===== src/rtl/stage_pkg.sv =====
// Shared record type, FSM states and ROM geometry for the stage-block feeder.
// ROM records are {left, right, height, stat}; stat fills the low bits left over after three position fields.
package stage_pkg;

  localparam int STG_POS_W  = 16;
  localparam int STG_BLK_W  = 52;
  localparam int STG_STAT_W = STG_BLK_W - 3 * STG_POS_W;
  localparam int STG_NREC   = 8;
  localparam int STG_ADDRW  = $clog2(STG_NREC);

  typedef enum logic [1:0] {
    S_IDLE,
    S_FETCH,
    S_FLUSH
  } state_t;

  typedef struct packed {
    logic [STG_POS_W-1:0] left;
    logic [STG_POS_W-1:0] right;
    logic [STG_POS_W-1:0] height;
    logic [STG_POS_W-1:0] stat;
  } blk_t;

  // stat is narrower in the ROM than on the output bus and is zero-extended
  function automatic blk_t unpack_blk(input logic [STG_BLK_W-1:0] data);
    blk_t b;
    b.left   = data[STG_BLK_W-1 -: STG_POS_W];
    b.right  = data[STG_BLK_W-STG_POS_W-1 -: STG_POS_W];
    b.height = data[STG_STAT_W +: STG_POS_W];
    b.stat   = STG_POS_W'(data[STG_STAT_W-1:0]);
    return b;
  endfunction

endpackage


===== src/rtl/blk_fifo.sv =====
// Synchronous FIFO of stage records with a registered head and a synchronous clear.
// DEPTH must be a power of two so the pointers wrap naturally.
module blk_fifo
  import stage_pkg::*;
#(
  parameter int DEPTH = 4
) (
  input  logic                   clk_i,
  input  logic                   rst_ni,
  input  logic                   clear_i,
  input  logic                   push_i,
  input  logic                   pop_i,
  input  blk_t                   din_i,
  output blk_t                   head_o,
  output logic                   valid_o,
  output logic [$clog2(DEPTH):0] count_o
);

  localparam int PW = $clog2(DEPTH);
  localparam int CW = PW + 1;

  blk_t          mem_q [DEPTH];
  blk_t          head_q, head_d;
  logic [PW-1:0] rd_q, rd_d, wr_q, wr_d, rd_nx;
  logic [CW-1:0] cnt_q, cnt_d;

  assign rd_nx = rd_q + 1'b1;

  // The head register always mirrors mem[rd]; on a pop it preloads the entry behind it.
  always_comb begin
    rd_d   = rd_q;
    wr_d   = wr_q;
    cnt_d  = cnt_q;
    head_d = head_q;
    if (clear_i) begin
      rd_d   = '0;
      wr_d   = '0;
      cnt_d  = '0;
      head_d = '0;
    end else begin
      if (push_i) wr_d = wr_q + 1'b1;
      if (pop_i)  rd_d = rd_nx;
      case ({push_i, pop_i})
        2'b10: begin
          cnt_d = cnt_q + 1'b1;
          if (cnt_q == '0) head_d = din_i;
        end
        2'b01: begin
          cnt_d = cnt_q - 1'b1;
          if (cnt_q > CW'(1)) head_d = mem_q[rd_nx];
        end
        2'b11:   head_d = (cnt_q == CW'(1)) ? din_i : mem_q[rd_nx];
        default: ;
      endcase
    end
  end

  always_ff @(posedge clk_i or negedge rst_ni) begin
    if (!rst_ni) begin
      rd_q   <= '0;
      wr_q   <= '0;
      cnt_q  <= '0;
      head_q <= '0;
    end else begin
      rd_q   <= rd_d;
      wr_q   <= wr_d;
      cnt_q  <= cnt_d;
      head_q <= head_d;
    end
  end

  always_ff @(posedge clk_i) begin
    if (push_i && !clear_i) mem_q[wr_q] <= din_i;
  end

  assign head_o  = head_q;
  assign valid_o = (cnt_q != '0);
  assign count_o = cnt_q;

endmodule


===== src/rtl/stage_block_feeder.sv =====
// Streams stage-block records from a 1-cycle-latency ROM into a FIFO for the stage buffer.
// Define STG_LAP_OFFSET_EN to add a per-lap offset to left/right on every ROM wrap.
module stage_block_feeder
  import stage_pkg::*;
#(
  parameter int                   BLK_BITS   = STG_BLK_W,
  parameter int                   POS_DIGIT  = STG_POS_W,
  parameter int                   STG_DEPTH  = 1 << STG_ADDRW,
  parameter int                   FIFO_DEPTH = 4,
  parameter logic [POS_DIGIT-1:0] LAP_LEN    = 16'd4000
) (
  input  logic                         i_clk_pix,
  input  logic                         i_rst_n,
  input  logic                         i_start,
  input  logic                         i_flush,
  output logic [$clog2(STG_DEPTH)-1:0] o_rom_addr,
  input  logic [BLK_BITS-1:0]          i_rom_data,
  output logic                         o_blk_valid,
  input  logic                         i_blk_ready,
  output logic [POS_DIGIT-1:0]         o_blk_left,
  output logic [POS_DIGIT-1:0]         o_blk_right,
  output logic [POS_DIGIT-1:0]         o_blk_height,
  output logic [POS_DIGIT-1:0]         o_blk_stat,
  output logic [7:0]                   o_lap,
  output logic                         o_err
);

  localparam int AW = $clog2(STG_DEPTH);
  localparam int CW = $clog2(FIFO_DEPTH) + 1;

  state_t               state_q, state_d;
  logic [AW-1:0]        addr_q, addr_d;
  logic                 inflight_q, inflight_d;
  logic [7:0]           lap_q, lap_d;
  logic                 err_q, err_d;
  logic [POS_DIGIT-1:0] rec_off;
  logic                 flush, issue, wrap, capture, keep, drop, pop, fifo_valid;
  logic [CW-1:0]        fifo_cnt;
  blk_t                 rec, head;

  assign flush   = i_flush && (state_q != S_IDLE);
  assign issue   = (state_q == S_FETCH) && !i_flush &&
                   (int'(fifo_cnt) + int'(inflight_q) < FIFO_DEPTH);
  assign wrap    = issue && (addr_q == AW'(STG_DEPTH - 1));
  assign capture = inflight_q && !flush;
  assign keep    = capture && (rec.left <= rec.right);
  assign drop    = capture && (rec.left > rec.right);
  assign pop     = fifo_valid && i_blk_ready && !flush;

`ifdef STG_LAP_OFFSET_EN
  // off_fl_q freezes the offset seen at issue so the last record of a lap keeps the old one.
  logic [POS_DIGIT-1:0] off_q, off_d, off_fl_q, off_fl_d;

  always_comb begin
    off_d    = off_q;
    off_fl_d = off_fl_q;
    if (flush) begin
      off_d    = '0;
      off_fl_d = '0;
    end else if (issue) begin
      off_fl_d = off_q;
      if (wrap) off_d = off_q + LAP_LEN;
    end
  end

  always_ff @(posedge i_clk_pix or negedge i_rst_n) begin
    if (!i_rst_n) begin
      off_q    <= '0;
      off_fl_q <= '0;
    end else begin
      off_q    <= off_d;
      off_fl_q <= off_fl_d;
    end
  end

  assign rec_off = off_fl_q;
`else
  assign rec_off = LAP_LEN & '0;
`endif

  always_comb begin
    rec       = unpack_blk(i_rom_data);
    rec.left  = rec.left + rec_off;
    rec.right = rec.right + rec_off;
  end

  always_comb begin
    state_d    = state_q;
    addr_d     = addr_q;
    inflight_d = issue;
    lap_d      = lap_q;
    err_d      = err_q || drop;
    case (state_q)
      S_IDLE:  if (i_start) state_d = S_FETCH;
      S_FETCH: if (flush) state_d = S_FLUSH;
      S_FLUSH: state_d = flush ? S_FLUSH : S_FETCH;
      default: state_d = S_IDLE;
    endcase
    if (flush) begin
      addr_d     = '0;
      inflight_d = 1'b0;
      lap_d      = '0;
    end else if (issue) begin
      addr_d = wrap ? '0 : addr_q + 1'b1;
      if (wrap && lap_q != 8'hFF) lap_d = lap_q + 8'd1;
    end
  end

  always_ff @(posedge i_clk_pix or negedge i_rst_n) begin
    if (!i_rst_n) begin
      state_q    <= S_IDLE;
      addr_q     <= '0;
      inflight_q <= 1'b0;
      lap_q      <= '0;
      err_q      <= 1'b0;
    end else begin
      state_q    <= state_d;
      addr_q     <= addr_d;
      inflight_q <= inflight_d;
      lap_q      <= lap_d;
      err_q      <= err_d;
    end
  end

  blk_fifo #(.DEPTH(FIFO_DEPTH)) u_fifo (
    .clk_i   (i_clk_pix),
    .rst_ni  (i_rst_n),
    .clear_i (flush),
    .push_i  (keep),
    .pop_i   (pop),
    .din_i   (rec),
    .head_o  (head),
    .valid_o (fifo_valid),
    .count_o (fifo_cnt)
  );

  assign o_rom_addr   = addr_q;
  assign o_blk_valid  = fifo_valid;
  assign o_blk_left   = head.left;
  assign o_blk_right  = head.right;
  assign o_blk_height = head.height;
  assign o_blk_stat   = head.stat;
  assign o_lap        = lap_q;
  assign o_err        = err_q;

endmodule


===== config.mk =====
export PLATFORM = ihp-sg13g2
export DESIGN_NAME = stage_block_feeder
export DESIGN_NICKNAME = d
export VERILOG_FILES = /design/src/rtl/stage_pkg.sv /design/src/rtl/blk_fifo.sv /design/src/rtl/stage_block_feeder.sv
export SDC_FILE = /design/constraint.sdc
export NUM_CORES = 1
export LEC_CHECK = 0
export ABC_CLOCK_PERIOD_IN_PS = 3480
export BUFFER_PORTS_ARGS = -buffer_cell sg13g2_buf_2
export CORE_MARGIN = 20
export CORE_UTILIZATION = 34
export CTS_BUF_LIST = sg13g2_buf_8
export CTS_CLUSTER_DIAMETER = 40
export DETAILED_ROUTE_END_ITERATION = 7
export HOLD_SLACK_MARGIN = 0.06
export PLACE_DENSITY = 0.55
export SLEW_MARGIN = 30
export SYNTH_ARGS = -nofsm -noshare
export SYNTH_HDL_FRONTEND = slang
export SYNTH_SLANG_ARGS = --single-unit

===== constraint.sdc =====
create_clock -name i_clk_pix -period 3.48 [get_ports i_clk_pix]
set_clock_uncertainty 0.2 [all_clocks]
set_input_delay 0.348 -clock i_clk_pix [delete_from_list [all_inputs] [get_ports i_clk_pix]]
set_output_delay 0.348 -clock i_clk_pix [all_outputs]
set_load 0.05 [all_outputs]

==> impl_metrics.xml, run 1 <==
<?xml version="1.0" encoding="UTF-8"?>
<metrics>
  <group name="min_path">
    <metric name="hold_class" unit="">register to register</metric>
    <metric name="holdPathEnd" unit="">o_err$_DFF_PN0_</metric>
    <metric name="min_from" unit="">o_err$_DFF_PN0_</metric>
    <metric name="worst_hold_path.num_cells" unit="">2</metric>
  </group>
  <group name="critical_path">
    <metric name="criticalPathCategory" unit="">input pin to register</metric>
    <metric name="sort_of_element_at_the_start_of_the_critical_path" unit="">input pin</metric>
    <metric name="cp_max_fo" unit="">8</metric>
    <metric name="r2r.worst_path.cells" unit="">9</metric>
    <metric name="r2r-start" unit="">state_q[0]$_DFFE_PN0P_</metric>
    <metric name="endpoint_kind" unit="">register</metric>
    <metric name="critical_register_to_register_path_endpoint" unit="">u_fifo.mem_q[0][13]$_DFFE_PP_</metric>
    <metric name="critical_path_required" unit="ns">3.49</metric>
    <metric name="reg2reg_slack" unit="ns">1.17</metric>
    <metric name="timing.critical_path.arrival" unit="ns">2.98</metric>
  </group>
  <group name="timing">
    <metric name="setup_viol_count_final" unit="">0</metric>
    <metric name="rsz0062_at_grt" unit="">false</metric>
    <metric name="report.final.slew_viol_count" unit="">0</metric>
    <metric name="fmaxAchievable" unit="MHz">336.5</metric>
    <metric name="share_of_the_clock_period_used_by_the_worst_path" unit="%">85.40</metric>
    <metric name="finalWorstPathRequiredPeriod" unit="ns">2.972</metric>
    <metric name="totalNegativeSetupSlack" unit="ns">0</metric>
    <metric name="hold_violations" unit="">0</metric>
    <metric name="max-slew-margin-rel" unit="%">81.02</metric>
    <metric name="worst_pin_slew" unit="ns">0.4759</metric>
    <metric name="fanout_violations" unit="">1</metric>
  </group>
  <group name="status">
    <metric name="violations_in_the_final_reports" unit="">fanout limit</metric>
    <metric name="outcome" unit="">finished, violations left</metric>
  </group>
  <group name="clock_network">
    <metric name="worst_setup_hold_path_clk_slew" unit="ns">0.03</metric>
    <metric name="worstSkewPairLatency" unit="ns">0.34</metric>
    <metric name="postCtsSetupRepairBufs" unit="">0</metric>
    <metric name="clk_root_buffer_cell" unit="">sg13g2_buf_8</metric>
    <metric name="tritoncts" unit="">done</metric>
    <metric name="cts.sink_count" unit="">282</metric>
    <metric name="clock_path_buffers" unit="">3</metric>
    <metric name="cts_inserted_buffers" unit="">80</metric>
    <metric name="ctsHtreeMaxLevel" unit="">4</metric>
  </group>
  <group name="drt">
    <metric name="drt-vias-per-instance" unit="">5.847</metric>
    <metric name="detail-route-antenna-nets" unit="">0</metric>
    <metric name="number_of_vias_after_detailed_routing" unit="">9040</metric>
    <metric name="detailed_route_drc_error_count" unit="">0</metric>
    <metric name="firstDrtPassIters" unit="">4</metric>
    <metric name="detail_route.wl_per_cell" unit="µm">33.15</metric>
    <metric name="initialDrtViolationCount" unit="">380</metric>
    <metric name="drt_wl_total" unit="mm">51.25</metric>
  </group>
  <group name="synthesis">
    <metric name="synthesis.yosys.warnings" unit="">1</metric>
    <metric name="synth_seq_area_share" unit="%">55.37</metric>
    <metric name="synth.avg_cell_area" unit="µm²">23.81</metric>
    <metric name="netlist_area" unit="mm²">0.02495</metric>
    <metric name="synthDistinctLibCells" unit="">36</metric>
    <metric name="synth.ff_latch_count" unit="">282</metric>
    <metric name="gate_count_of_the_mapped_netlist" unit="">1048</metric>
  </group>
  <group name="placed_design">
    <metric name="detailed_place_hpwl" unit="mm">37.79</metric>
    <metric name="port_buffers" unit="">121</metric>
    <metric name="place.detailed.instances" unit="">1369</metric>
    <metric name="gp_congestion" unit="">0.5012</metric>
  </group>
  <group name="pwr">
    <metric name="leakage_dissipation" unit="µW">2.791</metric>
    <metric name="cellPowerDensity" unit="mW/mm²">402.6</metric>
    <metric name="worst_ir_drop_vdd" unit="mV">5.596</metric>
  </group>
  <group name="grt">
    <metric name="globalRouteOverflowTotal" unit="">0</metric>
    <metric name="grt.metal3_usage" unit="%">12.47</metric>
    <metric name="gr-usage-all-layers" unit="%">6.972</metric>
    <metric name="grt_util_metal4" unit="%">0.04370</metric>
    <metric name="grt_use_metal2" unit="%">15.65</metric>
    <metric name="grt_antenna_before_repair" unit="">0</metric>
    <metric name="grt_pass1_wl" unit="mm">77.44</metric>
    <metric name="grt.busiest_layer" unit="">Metal2</metric>
    <metric name="grt_start_max_net_pins" unit="">17</metric>
    <metric name="first_global_vias" unit="">10050</metric>
  </group>
  <group name="final_layout">
    <metric name="post-route-util" unit="%">41.77</metric>
    <metric name="layout-area-overhead-vs-synth" unit="%">19.92</metric>
    <metric name="proportion_of_layout_cells_with_a_drive_suffix_above_1" unit="%">16.69</metric>
    <metric name="diodes" unit="">0</metric>
    <metric name="nets" unit="">1559</metric>
    <metric name="most_used_cells_in_the_layout_excluding_fill_and_tap_cells" unit="">sg13g2_dfrbpq_1, sg13g2_mux2_1, sg13g2_tiehi</metric>
    <metric name="instances_no_fill" unit="">1546</metric>
    <metric name="final_common_cell" unit="">sg13g2_dfrbpq_1</metric>
  </group>
  <group name="floorplan">
    <metric name="placementRows" unit="">70</metric>
    <metric name="taps" unit="">0</metric>
    <metric name="floorplan.initialDensity" unit="%">34.83</metric>
    <metric name="die_width" unit="µm">310.9</metric>
    <metric name="design.core.area" unit="mm²">0.07163</metric>
    <metric name="fp.dieH" unit="µm">310.9</metric>
    <metric name="area_enclosed_by_the_die_boundary" unit="mm²">0.09665</metric>
    <metric name="count_of_boundary_i_o_pins" unit="">134</metric>
  </group>
  <group name="run">
    <metric name="max_cap_viol_count" unit="">0</metric>
  </group>
</metrics>
worst max-delay path, stage by stage:
cell,delay (ns)
sg13g2_dlygate4sd3_1,0.38
sg13g2_buf_2,0.13
sg13g2_nor2b_1,0.11
sg13g2_nor4_2,0.15
sg13g2_nand4_1,0.20
sg13g2_a221oi_1,0.26
sg13g2_or4_1,0.17
sg13g2_and2_1,0.17
sg13g2_or3_1,0.26
sg13g2_buf_1,0.28
sg13g2_buf_1,0.31
sg13g2_mux2_1,0.22
logic make-up after synthesis:
| logic type | synth area share, % |
|---|---|
| flops | 55.37 |
| xor+xnor | 1.047 |
| compound gates | 6.029 |
| mux | 23.14 |
| buf+inv | 8.494 |
| other cells | 0.05818 |
| simple gates | 5.861 |
area by class of cell:
cell class / count / area, µm²
tie: 220 / 1597
multi-input combinational: 573 / 9001
sequential: 282 / 13810
clock buffer: 91 / 2146
timing repair buffer: 275 / 2691
fill: 4269 / 41710
inverter: 70 / 381.0
clock inverter: 35 / 288.5
stage by stage:
step                area [µm²]  hold slack [ns]  setup WS [ns]  power [µW]
floorplan                26530          0.09820          1.411        8234
global placement         26650          0.09295         0.5574        8959
detailed placement       26650          0.09204         0.5907        8978
CTS                      29840          0.06123         0.5247       12130
global route             29920          0.06210         0.3690       12530
finish                   29920          0.09274         0.5082       12050
repair_timing:
action                    4_1_cts  5_1_grt
gates resized for setup         0        0
hold buffers                   46        5
hold endpoints to repair      168        7
report_power, final:
group	total, µW	switching, µW	internal, µW
Clock	3110	1130	1980
Sequential	6240	398	5840
Combinational	2700	1370	1330
Total	12000	2890	9150
Yosys cell counts:
library cell / instances / share of area (%)
sg13g2_a21oi_1: 9 / 0.33
sg13g2_a221oi_1: 56 / 3.3
sg13g2_a22oi_1: 1 / 0.043
sg13g2_and2_1: 5 / 0.18
sg13g2_and3_1: 4 / 0.20
sg13g2_and4_1: 1 / 0.058
sg13g2_buf_1: 58 / 1.7
sg13g2_buf_16: 15 / 2.7
sg13g2_buf_2: 21 / 0.76
sg13g2_buf_4: 21 / 1.2
sg13g2_buf_8: 6 / 0.57
sg13g2_dfrbpq_1: 282 / 55
sg13g2_inv_1: 70 / 1.5
sg13g2_mux2_1: 209 / 15
sg13g2_mux4_1: 52 / 7.9
sg13g2_nand2_1: 65 / 1.9
sg13g2_nand2_2: 1 / 0.044
sg13g2_nand2b_1: 8 / 0.29
sg13g2_nand3_1: 8 / 0.29
sg13g2_nand3b_1: 2 / 0.10
sg13g2_nand4_1: 6 / 0.26
sg13g2_nor2_1: 20 / 0.58
sg13g2_nor2b_1: 18 / 0.65
sg13g2_nor2b_2: 1 / 0.051
sg13g2_nor3_1: 5 / 0.18
sg13g2_nor3_2: 3 / 0.20
sg13g2_nor4_1: 1 / 0.044
sg13g2_nor4_2: 5 / 0.44
sg13g2_o21ai_1: 66 / 2.4
sg13g2_or2_1: 5 / 0.18
sg13g2_or3_1: 3 / 0.15
sg13g2_or4_1: 1 / 0.058
sg13g2_tiehi: 1 / 0.029
sg13g2_tielo: 1 / 0.029
sg13g2_xnor2_1: 8 / 0.47
sg13g2_xor2_1: 10 / 0.58
flip-flops by register name, summed over array words and instances, names as in the netlist:
signal and count:
u_fifo.mem_q 208, state_q 2, inflight_q 1, u_fifo.wr_q 2
o_err 1, o_rom_addr 3, u_fifo.rd_q 2, o_lap 8
u_fifo.head_o 52, u_fifo.count_o 3
worst max path at each step:
stage              startpoint                            end  slack [ns]  cells past startpoint
2_1_floorplan  i_rom_data[48]   u_fifo.mem_q[0][0]$_DFFE_PP_        1.41                     12
4_1_cts        i_rom_data[48]  u_fifo.mem_q[0][13]$_DFFE_PP_        0.52                     12
3_5_place_dp   i_rom_data[31]  u_fifo.mem_q[0][12]$_DFFE_PP_        0.59                     11
6_report       i_rom_data[48]  u_fifo.mem_q[0][13]$_DFFE_PP_        0.51                     12
3_3_place_gp   i_rom_data[46]  u_fifo.mem_q[0][12]$_DFFE_PP_        0.56                     11
5_1_grt        i_rom_data[35]  u_fifo.mem_q[0][13]$_DFFE_PP_        0.37                     12
layer usage:
metal	wire length, µm	part of all wire (%)
Metal5	0	0
Metal4	476	0.93
Metal3	25140	49
Metal2	25630	50
(Power assumes the default switching activity.)
==> inputs of run 2 (changes only) <==
--- a/config.mk
+++ b/config.mk
@@ -5,15 +5,15 @@
 export SDC_FILE = /design/constraint.sdc
 export NUM_CORES = 1
 export LEC_CHECK = 0
-export ABC_CLOCK_PERIOD_IN_PS = 3480
+export ABC_CLOCK_PERIOD_IN_PS = 3750
 export BUFFER_PORTS_ARGS = -buffer_cell sg13g2_buf_2
 export CORE_MARGIN = 20
-export CORE_UTILIZATION = 34
+export CORE_UTILIZATION = 38
 export CTS_BUF_LIST = sg13g2_buf_8
 export CTS_CLUSTER_DIAMETER = 40
 export DETAILED_ROUTE_END_ITERATION = 7
 export HOLD_SLACK_MARGIN = 0.06
-export PLACE_DENSITY = 0.55
+export PLACE_DENSITY = 0.59
 export SLEW_MARGIN = 30
 export SYNTH_ARGS = -nofsm -noshare
 export SYNTH_HDL_FRONTEND = slang
==> constraint.sdc (replaced) <==
create_clock -name i_clk_pix -period 3.75 [get_ports i_clk_pix]
set_clock_uncertainty 0.2 [all_clocks]
set_input_delay 0.375 -clock i_clk_pix [delete_from_list [all_inputs] [get_ports i_clk_pix]]
set_output_delay 0.375 -clock i_clk_pix [all_outputs]
set_load 0.05 [all_outputs]
==> impl_metrics.xml, run 2 (synthesized netlist as in run 1, its figures left out) <==
<?xml version="1.0" encoding="UTF-8"?>
<metrics>
  <group name="timing">
    <metric name="finalWorstPathRequiredPeriod" unit="ns">2.791</metric>
    <metric name="totalNegativeSetupSlack" unit="ns">0</metric>
    <metric name="rsz0062_at_grt" unit="">false</metric>
    <metric name="setup_viol_count_final" unit="">0</metric>
    <metric name="fmaxAchievable" unit="MHz">358.3</metric>
    <metric name="share_of_the_clock_period_used_by_the_worst_path" unit="%">74.42</metric>
    <metric name="hold_violations" unit="">0</metric>
    <metric name="max-slew-margin-rel" unit="%">82.01</metric>
    <metric name="fanout_violations" unit="">1</metric>
    <metric name="worst_pin_slew" unit="ns">0.4511</metric>
    <metric name="report.final.slew_viol_count" unit="">0</metric>
  </group>
  <group name="min_path">
    <metric name="hold_class" unit="">register to register</metric>
    <metric name="worst_hold_path.num_cells" unit="">2</metric>
  </group>
  <group name="final_layout">
    <metric name="multi_input_area" unit="mm²">0.009001</metric>
    <metric name="layout-area-overhead-vs-synth" unit="%">19.55</metric>
    <metric name="final_common_cell" unit="">sg13g2_dfrbpq_1</metric>
    <metric name="fill_cells" unit="">3698</metric>
    <metric name="largest_register_ff_count" unit="">208</metric>
    <metric name="nets" unit="">1538</metric>
    <metric name="registers.top_by_ff_count" unit="">u_fifo.mem_q</metric>
    <metric name="diodes" unit="">0</metric>
    <metric name="proportion_of_layout_cells_with_a_drive_suffix_above_1" unit="%">17.49</metric>
    <metric name="most_used_cells_in_the_layout_excluding_fill_and_tap_cells" unit="">sg13g2_dfrbpq_1, sg13g2_mux2_1, sg13g2_tiehi</metric>
    <metric name="post-route-util" unit="%">46.03</metric>
    <metric name="layout.area.seq" unit="mm²">0.01381</metric>
  </group>
  <group name="placed_design">
    <metric name="port_buffers" unit="">121</metric>
    <metric name="gp_congestion" unit="">0.5352</metric>
    <metric name="detailed_place_hpwl" unit="mm">36.23</metric>
  </group>
  <group name="clock_network">
    <metric name="cts_inserted_buffers" unit="">82</metric>
    <metric name="worst_setup_hold_path_clk_slew" unit="ns">0.03</metric>
    <metric name="cts.repair.resized" unit="">0</metric>
    <metric name="worstSkewPairLatency" unit="ns">0.34</metric>
    <metric name="clk_root_buffer_cell" unit="">sg13g2_buf_8</metric>
    <metric name="cts.sink_count" unit="">282</metric>
    <metric name="ctsHtreeMaxLevel" unit="">4</metric>
    <metric name="clock_path_buffers" unit="">3</metric>
    <metric name="tritoncts" unit="">done</metric>
  </group>
  <group name="floorplan">
    <metric name="area_enclosed_by_the_die_boundary" unit="mm²">0.08776</metric>
    <metric name="placementRows" unit="">67</metric>
    <metric name="floorplan.initialDensity" unit="%">38.51</metric>
    <metric name="design.core.area" unit="mm²">0.06479</metric>
    <metric name="taps" unit="">0</metric>
    <metric name="count_of_boundary_i_o_pins" unit="">134</metric>
    <metric name="die_width" unit="µm">296.2</metric>
    <metric name="fp.dieH" unit="µm">296.2</metric>
  </group>
  <group name="critical_path">
    <metric name="criticalPathCategory" unit="">input pin to register</metric>
    <metric name="critical_path_required" unit="ns">3.76</metric>
    <metric name="cp_max_fo" unit="">8</metric>
    <metric name="sort_of_element_at_the_start_of_the_critical_path" unit="">input pin</metric>
    <metric name="timing.critical_path.arrival" unit="ns">2.81</metric>
    <metric name="r2r.worst_path.cells" unit="">9</metric>
    <metric name="endpoint_kind" unit="">register</metric>
  </group>
  <group name="status">
    <metric name="outcome" unit="">finished, violations left</metric>
    <metric name="violations_in_the_final_reports" unit="">fanout limit</metric>
  </group>
  <group name="pwr">
    <metric name="cellPowerDensity" unit="mW/mm²">383.2</metric>
    <metric name="worst_ir_drop_vdd" unit="mV">9.209</metric>
    <metric name="leakage_dissipation" unit="µW">2.377</metric>
  </group>
  <group name="grt">
    <metric name="grt_pass1_wl" unit="mm">73.38</metric>
    <metric name="gr-usage-all-layers" unit="%">7.208</metric>
    <metric name="grt_start_max_net_pins" unit="">17</metric>
    <metric name="grt_antenna_before_repair" unit="">0</metric>
    <metric name="first_global_vias" unit="">9978</metric>
    <metric name="globalRouteOverflowTotal" unit="">0</metric>
  </group>
  <group name="drt">
    <metric name="drt_wl_total" unit="mm">48.19</metric>
    <metric name="initialDrtViolationCount" unit="">351</metric>
    <metric name="firstDrtPassIters" unit="">4</metric>
    <metric name="detail-route-antenna-nets" unit="">0</metric>
    <metric name="drt-vias-per-instance" unit="">5.796</metric>
    <metric name="detailed_route_drc_error_count" unit="">0</metric>
    <metric name="detail_route.wl_per_cell" unit="µm">31.33</metric>
    <metric name="number_of_vias_after_detailed_routing" unit="">8915</metric>
  </group>
  <group name="run">
    <metric name="max_cap_viol_count" unit="">0</metric>
  </group>
</metrics>
-- run 2: metal layers --
| metal | GRT usage, % | routed length, µm | up-vias |
|---|---|---|---|
| Metal1 | - | - | 4703 |
| Metal2 | 16.87 | 24970 | 4100 |
| Metal3 | 12.31 | 22590 | 112 |
| Metal4 | 0.07785 | 629 | 0 |
| Metal5 | 0 | 0 | - |
-- run 2: worst max-delay path, stage by stage --
cell and delay (ns):
sg13g2_dlygate4sd3_1 0.35, sg13g2_buf_2 0.10, sg13g2_buf_1 0.13, sg13g2_nand2b_1 0.09, sg13g2_nand4_1 0.17, sg13g2_nor3_1 0.13
sg13g2_a221oi_1 0.18, sg13g2_nor3_2 0.13, sg13g2_or2_1 0.16, sg13g2_nand4_1 0.38, sg13g2_buf_4 0.21, sg13g2_buf_1 0.09
sg13g2_buf_2 0.14, sg13g2_mux2_1 0.16
-- run 2: stage by stage --
stage,cell area [µm²],hold slack [ns],total power [µW],cells,setup WS [ns]
2_1_floorplan,26530,0.09820,7641,1266,1.654
3_3_place_gp,26700,0.08216,8261,1375,0.9092
3_5_place_dp,26700,0.07585,8288,1375,0.8603
4_1_cts,29780,0.06107,11500,1535,0.9627
5_1_grt,29830,0.06018,11870,1538,0.7963
6_report,29830,0.08078,11430,1538,0.9593
-- run 2: report_power, final --
part           switching [µW]  total, µW  internal (µW)
Combinational            1250       2460           1220
Sequential                348       5770           5420
Clock                    1070       3190           2130
-- run 2: repair_timing --
item,in CTS,in global routing
endpoints found under the hold margin,61,4
setup buffers,0,0
hold buffers,19,3
setup endpoints to repair,0,0
-- run 2: cell type report --
class | instances | share of cell area [%]
flip-flops and latches | 282 | 46.32
multi-input cells | 573 | 30.18
clock buffers | 107 | 8.462
repair buffers | 252 | 7.610
tie cells | 220 | 5.353
inverters | 70 | 1.277
clock inverters | 34 | 0.8030
-- run 2: final timing paths --
check	startpoint	to	slack, ns
max	i_rom_data[25]	u_fifo.mem_q[2][27]$_DFFE_PP_	0.96
min	o_err$_DFF_PN0_	o_err$_DFF_PN0_	0.08
max reg2reg	u_fifo.count_o[2]$_DFFE_PN0P_	u_fifo.head_o[49]$_DFFE_PN0P_	1.56
min reg2reg	o_err$_DFF_PN0_	o_err$_DFF_PN0_	0.08
max in group asynchronous	i_rst_n	u_fifo.head_o[48]$_DFFE_PN0P_	2.61
min in group asynchronous	i_rst_n	o_rom_addr[1]$_DFFE_PN0P_	0.33
